[config.mk]
export PLATFORM = ihp-sg13g2
export DESIGN_NAME = microcode_loader
export DESIGN_NICKNAME = d
export VERILOG_FILES = /design/src/rtl/microcode_loader.sv
export SDC_FILE = /design/constraint.sdc
export NUM_CORES = 1
export LEC_CHECK = 0
export ABC_AREA = 1
export ABC_CLOCK_PERIOD_IN_PS = 3400
export BUFFER_PORTS_ARGS = -buffer_cell sg13g2_buf_2
export CORE_ASPECT_RATIO = 0.9
export CORE_UTILIZATION = 50
export DETAILED_ROUTE_END_ITERATION = 8
export GPL_TIMING_DRIVEN = 0
export PLACE_DENSITY = 0.83
export SYNTH_ARGS = -nofsm -noshare
export SYNTH_HDL_FRONTEND = slang
export SYNTH_SLANG_ARGS = --single-unit
[constraint.sdc]
create_clock -name clk -period 3.4 [get_ports clk]
set_input_delay 0 -clock clk [delete_from_list [all_inputs] [get_ports clk]]
set_output_delay 0 -clock clk [all_outputs]
set_load 0.05 [all_outputs]
[src/rtl/microcode_loader.sv]
// Packs a byte stream (LSB first) into 64-bit microwords and writes them to the control store.
// Define MICROCODE_LOADER_VERIFY_EN to add a read-back VERIFY phase after every write.
module microcode_loader #(
  parameter int ADDR_W     = 8,
  parameter int WORD_COUNT = 256,
  parameter int W_PULSE    = 2
) (
  input  logic              clk,
  input  logic              _rst,
  input  logic              start,
  input  logic              abort,
  input  logic [7:0]        in_data,
  input  logic              in_valid,
  output logic              in_ready,
  output logic              _cs,
  output logic              _oe,
  output logic              _w,
  output logic [ADDR_W-1:0] addr,
  output logic [63:0]       wdata,
  input  logic [63:0]       rdata,
  output logic              busy,
  output logic              done,
  output logic              err,
  output logic [ADDR_W-1:0] err_addr,
  output logic [2:0]        dbg_state
);

  localparam logic [2:0] S_IDLE    = 3'd0;
  localparam logic [2:0] S_COLLECT = 3'd1;
  localparam logic [2:0] S_SETUP   = 3'd2;
  localparam logic [2:0] S_WLOW    = 3'd3;
  localparam logic [2:0] S_HOLD    = 3'd4;
  localparam logic [2:0] S_VERIFY  = 3'd5;
  localparam logic [2:0] S_DONE    = 3'd6;

  localparam int CNT_W = (W_PULSE > 1) ? $clog2(W_PULSE) : 1;
  localparam logic [CNT_W-1:0]  PULSE_LAST = CNT_W'(W_PULSE - 1);
  localparam logic [ADDR_W-1:0] LAST_ADDR  = ADDR_W'(WORD_COUNT - 1);

  logic [2:0]       state;
  logic [2:0]       byte_idx;
  logic [CNT_W-1:0] pulse_cnt;
  logic             abort_pend;
  logic             in_write;
  logic             word_end;

  assign dbg_state = state;
  assign in_write  = (state == S_SETUP) || (state == S_WLOW) ||
                     (state == S_HOLD)  || (state == S_VERIFY);

`ifdef MICROCODE_LOADER_VERIFY_EN
  logic verify_cnt;
  assign word_end = (state == S_VERIFY) && verify_cnt;
`else
  logic unused_rdata;
  assign unused_rdata = ^rdata;
  assign word_end     = (state == S_HOLD);
  assign _oe          = 1'b1;
  assign err          = 1'b0;
  assign err_addr     = '0;
`endif

  // Byte handshake: a byte transfers on a rising edge where in_valid and in_ready are both 1;
  // in_ready is registered and only 1 in COLLECT, so the producer may hold in_valid freely.
  always_ff @(posedge clk or negedge _rst) begin
    if (!_rst) begin
      state      <= S_IDLE;
      byte_idx   <= '0;
      pulse_cnt  <= '0;
      abort_pend <= 1'b0;
      in_ready   <= 1'b0;
      _cs        <= 1'b1;
      _w         <= 1'b1;
      addr       <= '0;
      wdata      <= '0;
      busy       <= 1'b0;
      done       <= 1'b0;
`ifdef MICROCODE_LOADER_VERIFY_EN
      _oe        <= 1'b1;
      err        <= 1'b0;
      err_addr   <= '0;
      verify_cnt <= 1'b0;
`endif
    end else begin
      // An abort during a write is remembered so the strobe sequence is never truncated.
      if (in_write && abort) abort_pend <= 1'b1;

      case (state)
        S_IDLE, S_DONE: begin
          if (state == S_IDLE && abort) begin
            busy <= 1'b0;
            done <= 1'b0;
          end else if (start) begin
            state      <= S_COLLECT;
            addr       <= '0;
            byte_idx   <= '0;
            busy       <= 1'b1;
            done       <= 1'b0;
            in_ready   <= 1'b1;
            abort_pend <= 1'b0;
`ifdef MICROCODE_LOADER_VERIFY_EN
            err        <= 1'b0;
            err_addr   <= '0;
`endif
          end
        end
        S_COLLECT: begin
          if (abort) begin
            state    <= S_IDLE;
            in_ready <= 1'b0;
            busy     <= 1'b0;
            done     <= 1'b0;
          end else if (in_valid && in_ready) begin
            wdata[8*byte_idx +: 8] <= in_data;
            byte_idx               <= byte_idx + 3'd1;
            if (byte_idx == 3'd7) begin
              state    <= S_SETUP;
              in_ready <= 1'b0;
              _cs      <= 1'b0;
            end
          end
        end
        S_SETUP: begin
          _w        <= 1'b0;
          pulse_cnt <= '0;
          state     <= S_WLOW;
        end
        S_WLOW: begin
          if (pulse_cnt == PULSE_LAST) begin
            _w    <= 1'b1;
            state <= S_HOLD;
          end else begin
            pulse_cnt <= pulse_cnt + 1'b1;
          end
        end
`ifdef MICROCODE_LOADER_VERIFY_EN
        S_HOLD: begin
          _oe        <= 1'b0;
          verify_cnt <= 1'b0;
          state      <= S_VERIFY;
        end
        S_VERIFY: begin
          if (!verify_cnt) begin
            verify_cnt <= 1'b1;
          end else begin
            if (rdata != wdata) begin
              err <= 1'b1;
              if (!err) err_addr <= addr;
            end
            _oe <= 1'b1;
          end
        end
`endif
        default: ;
      endcase

      if (word_end) begin
        _cs <= 1'b1;
        if (abort_pend || abort) begin
          state      <= S_IDLE;
          busy       <= 1'b0;
          done       <= 1'b0;
          abort_pend <= 1'b0;
        end else if (addr == LAST_ADDR) begin
          state <= S_DONE;
          busy  <= 1'b0;
          done  <= 1'b1;
        end else begin
          state    <= S_COLLECT;
          addr     <= addr + ADDR_W'(1);
          byte_idx <= '0;
          in_ready <= 1'b1;
        end
      end
    end
  end

endmodule

==> results of run 1 <==
stage by stage:
| stage | instances | cell area (um2) | worst slack, ns |
|---|---|---|---|
| after floorplan | 398 | 6790 | 2.09 |
| after global routing | 547 | 8340 | 1.72 |
| after global placement | 490 | 7630 | 2.04 |
| final | 547 | 8340 | 1.86 |
| after detailed placement | 514 | 7800 | 1.89 |
| after CTS | 547 | 8340 | 1.87 |
sequential cells by signal (all words and copies together), names as in the netlist:
name / flops
busy: 1
pulse_cnt: 1
done: 1
wdata: 64
byte_idx: 3
_w: 1
_cs: 1
abort_pend: 1
dbg_state: 3
addr: 8
in_ready: 1
timing repair:
item | 4_1_cts | 5_1_grt
endpoints found under the setup margin | 0 | 0
resized for setup | 0 | 0
setup buffers | 0 | 0
hold buffers | 5 | 0
hold endpoints to repair | 5 | 0
synthesized netlist by cell type:
cell / count / area, um2
nor3_1: 8 / 72.6
nor2_1: 27 / 196
nand2b_1: 6 / 54.4
nand3_1: 6 / 54.4
buf_2: 1 / 9.07
nand4_1: 2 / 21.8
nand2_1: 92 / 668
inv_1: 31 / 169
nor2_2: 2 / 21.8
o21ai_1: 62 / 562
a22oi_1: 3 / 32.5
xor2_1: 1 / 14.5
mux2_1: 3 / 54.4
nor2b_2: 1 / 12.7
a21oi_1: 19 / 172
nor2b_1: 2 / 18.1
buf_1: 11 / 79.8
inv_2: 1 / 7.26
xnor2_1: 3 / 43.5
nand3b_1: 1 / 12.7
nand2_2: 8 / 87.1
inv_8: 1 / 18.1
tielo: 1 / 7.26
tiehi: 1 / 7.26
a21o_1: 1 / 12.7
nand2b_2: 2 / 29.0
buf_4: 7 / 102
dfrbpq_1: 85 / 4160
nor3_2: 2 / 32.7
power by group:
part / internal [mW] / total (mW) / switching [mW]
sequential: 1.59 / 1.68 / 0.0827
clock: 0.364 / 0.630 / 0.265
combinational: 0.216 / 0.740 / 0.524
final timing paths:
path / from / cells past startpoint / slack, ns / endpoint
setup / recovery: dbg_state[0] / 10 / 1.86 / wdata[58]
hold / removal: in_data[2] / 3 / 0.02 / wdata[26]
setup reg to reg: dbg_state[0] / 10 / 1.86 / wdata[58]
hold reg to reg: wdata[48] / 2 / 0.29 / wdata[48]
max in group asynchronous: _rst / 5 / 2.70 / wdata[49]
min in group asynchronous: _rst / 2 / 0.06 / wdata[42]
logic make-up (layout without fill, tap and decap cells):
| kind of cell | after synthesis | after routing |
|---|---|---|
| buffers and inverters | 52 | 201 |
| flip-flops | 85 | 85 |
| AND/OR/NAND/NOR | 159 | 159 |
| AO/OA/AOI/OAI | 85 | 85 |
| XOR/XNOR | 4 | 4 |
| multiplexers | 3 | 3 |
| other | 2 | 10 |
critical path, cell delays in order (launching register included):
cell	delay, ns
dfrbpq_1	0.29
inv_8	0.06
nor3_2	0.13
nand2_2	0.11
inv_2	0.05
nand2_2	0.09
nor2_2	0.15
nand2_2	0.16
buf_4	0.12
buf_1	0.14
o21ai_1	0.10
layout make-up:
cell class                 instances  area [um2]
fill                             629        4570
sequential                        85        4160
multi-input combinational        251        2170
timing repair buffer             121        1090
clock buffer                      17         392
inverter                          33         194
buffer                            19         191
tie                               10        72.6
clock inverter                    11        59.9
per-layer routing:
| layer | vias to the layer above | track usage, % |
|---|---|---|
| Metal5 | - | 0 |
| Metal4 | 0 | 0 |
| Metal3 | 79 | 12.5 |
| Metal2 | 1501 | 23.9 |
| Metal1 | 1622 | - |
==> metrics.txt, run 1 <==
Clock Skew=0.00535 ns; initial antenna violation count=0; Die X-Extent=157 um; Final Setup Violations=0; Final Cycle Share=45.2%; hold_ws=0.0184 ns; first-pass GRT wire length=22,700 um; RSZ-0062 raised after global routing=no; most frequent cells in the layout=buf_2 (93), nand2_1 (92), dfrbpq_1 (85); fin. max-slew vios=0; n_taps=0; fin crit period=1.54 ns; WP data required=3.60 ns; vias in the first global route=3,236; commonest non-fill, non-tap cell in the layout=buf_2; CTS tree=built; H-tree levels=4; post-route ant nets=0; xor-xnor portion of the synthesized cell area=0.862%; IO Port Bufs=92; Util after Layout=64.6%; TritonRoute pass-1 iters=4; Root Driver=buf_4; Cell Rows=28; clock buffer depth=2; grt ovf=0; later-pin clock latency in the skew report=0.34 ns; Max VDD drop=4.88 mV; GP Congestion=0.497; power per cell area=365 nW/um2; Worst Hold Class=in2reg; initial core utilization=52.2%; failing checks=max-fanout violations; wire length on Metal4=517 um; fmax=650 MHz; hpwl dp=11,100 um; post-route DRC violation count=0; share of layout cells above drive strength 1=24.5%; Seq/Total Area, Yosys=61.8%; CTS buffer count=17; critical path arrival=1.74 ns; area grow syn2layout=23.8%; Top Metal Used=Metal4; Final Hold Fails=0; wire length on Metal3=5830 um; clock sink count=85; Total GRT Usage=8.84%; Synth Instances=390; Avg Vias per Cell=5.85; Die Span Y=145 um; final setup TNS=0 ns; Distinct cells, synth=29; final wirelength=14,600 um; Die ar.=22,800 um2; total power=3.05 mW; status=finished, violations left; FF+latch count, synth=85; max-fanout violation count=1; Netlist Area Pre-Place=6740 um2; vias=3,202; Reg clk slew, reported paths=0.04 ns; Syn Area/Cell=17.3 um2; largest family of logic cells by synthesized area=simple AND/OR/NAND/NOR gates; post-synthesis simple-gate area fraction=19.0%; Diodes inserted=0; IO Count=167; largest net degree at the start of global routing=17; final net count=615; core area=12,900 um2; WL Metal2=8230 um; Static Leak=340 nW; Setup crit end kind=flop; Crit Path Class=reg2reg; Max-cap violations=0; complex-gate fraction of the synthesized area=11.6%; Detailed Route Iter0 Violations=239; measured slew at the worst slew-check pin=0.290 ns; Worst setup SP type=flop; routed length per instance=26.7 um; Critical Path Fanout Max=8; mux cell area share after synthesis=0.808%; Max-slew headroom=88.4%; warnings from Yosys=1
Note: power is estimated with default switching activity, not from simulation.
==> run 2, diff against run 1 <==
Settings changed: ABC_CLOCK_PERIOD_IN_PS 3400 to 1570, CORE_UTILIZATION 50 to 49, PLACE_DENSITY 0.83 to 0.82.
Clock period 3.4 ns to 1.57 ns, I/O delays scaled along.
==> run 2 against run 1 <==
The flow still finishes with violations (max-fanout violations). Design area up 1.8%. Global-route usage decreased by 0.33 points. Routed wire length is 0.62% higher. Worst setup slack worse by 1.7 ns. Via count rose by 1.7%. Count of clock-buffer cells in the layout did not move. Cell count increased by 3.8%. Critical path type unchanged.
==> metrics.txt, run 2 (synthesis results as in run 1) <==
first-pass GRT wire length=22,400 um; routed length per instance=25.8 um; Worst Hold Class=in2reg; status=finished, violations left; Diodes inserted=0; post-route DRC violation count=0; GP Congestion=0.515; final wirelength=14,700 um; Crit Path Class=reg2reg; post-route ant nets=0; Die X-Extent=159 um; core area=13,500 um2; Critical Path Fanout Max=8; Max VDD drop=10.2 mV; total power=6.59 mW; Reg clk slew, reported paths=0.04 ns; Static Leak=359 nW; most frequent cells in the layout=buf_2 (93), nand2_1 (92), dfrbpq_1 (84); IO Port Bufs=92; critical path arrival=1.63 ns; fmax=698 MHz; H-tree levels=4; Final Cycle Share=91.3%; commonest non-fill, non-tap cell in the layout=buf_2; initial antenna violation count=0; share of layout cells above drive strength 1=23.8%; final net count=636; grt ovf=0; Max-slew headroom=88.3%; hpwl dp=11,100 um; Placed Area=7810 um2; later-pin clock latency in the skew report=0.33 ns; number of flip-flops under the largest register name=64; Die ar.=23,200 um2; Die Span Y=146 um; clock buffer depth=2; clock sink count=85; Cell Rows=29; Final Setup Violations=0; fin. max-slew vios=0; Total GRT Usage=8.51%; Root Driver=buf_4; Avg Vias per Cell=5.74; power per cell area=777 nW/um2; Setup crit end kind=flop; Util after Layout=63.0%; post-route cell area=8490 um2; Largest regs=wdata x64, addr x8; area grow syn2layout=26.0%; fin crit period=1.43 ns; largest net degree at the start of global routing=17; WP data required=1.77 ns; CTS buffer count=17; vias=3,258; failing checks=max-fanout violations; Worst setup SP type=flop; final setup TNS=0 ns; max-fanout violation count=1; RSZ-0062 raised after global routing=no; Clock Skew=0.00251 ns; n_taps=0; initial core utilization=50.0%; Most flops, register=wdata; IO Count=167; vias in the first global route=3,234; TritonRoute pass-1 iters=4; measured slew at the worst slew-check pin=0.294 ns; fillers=702; Final Hold Fails=0; Detailed Route Iter0 Violations=228; CTS tree=built; Max-cap violations=0
-- run 2: cell type report --
cell class                      instances  area (um2)  area share (%)
Buffer                                 19         191            2.24
Clock buffer                           17         392            4.62
Clock inverter                         11        59.9           0.705
Inverter                               33         194            2.29
Multi-Input combinational cell        251        2170            25.6
Sequential cell                        85        4170            49.1
Tie cell                               10        72.6           0.855
Timing Repair Buffer                  142        1240            14.6
-- run 2: where the power goes --
part / switching (mW) / internal (mW)
Clock: 0.568 / 0.789
Sequential: 0.181 / 3.45
Combinational: 1.13 / 0.469
-- run 2: metrics by stage --
| step | cells | setup slack (ns) | hold WS, ns |
|---|---|---|---|
| final | 568 | 0.136 | 0.0242 |
| after global routing | 568 | 0.00383 | 0.0308 |
| after CTS | 548 | 0.0403 | 0.0154 |
| after detailed placement | 515 | 0.0449 | 0.214 |
| after global placement | 490 | 0.206 | 0.200 |
| after floorplan | 398 | 0.260 | 0.0970 |
-- run 2: routing by layer --
layer,up-vias,part of all wire (%),wire length (um),GRT usage (%)
Metal5,-,0.16,23,0
Metal4,2,3.6,527,0.197
Metal1,1668,-,-,-
Metal2,1511,55,8120,23.1
Metal3,77,41,6000,12.2
-- run 2: what timing repair did --
item,in CTS,in global routing
resized for setup,0,1
endpoints found under the hold margin,5,0
hold buffers,5,0
setup buffers,0,20
setup endpoints to repair,0,42
-- run 2: critical path, cell delays in order, from the launching register on --
cell and delay, ns:
dfrbpq_1 0.26, nor3_2 0.17, nand2_2 0.11, inv_2 0.05, nand2_2 0.09, nor2_2 0.14, nand2_2 0.12, buf_4 0.11
buf_1 0.14, o21ai_1 0.11
-- run 2: worst paths after layout --
| kind | to | start | cells after the start | slack, ns |
|---|---|---|---|---|
| setup / recovery | wdata[44] | dbg_state[2] | 9 | 0.14 |
| setup reg to reg | wdata[44] | dbg_state[2] | 9 | 0.14 |
| hold / removal | wdata[29] | in_data[5] | 3 | 0.02 |
| min in group asynchronous | wdata[63] | _rst | 3 | 0.11 |
| max in group asynchronous | wdata[48] | _rst | 5 | 0.90 |
| hold reg to reg | wdata[6] | wdata[6] | 2 | 0.29 |
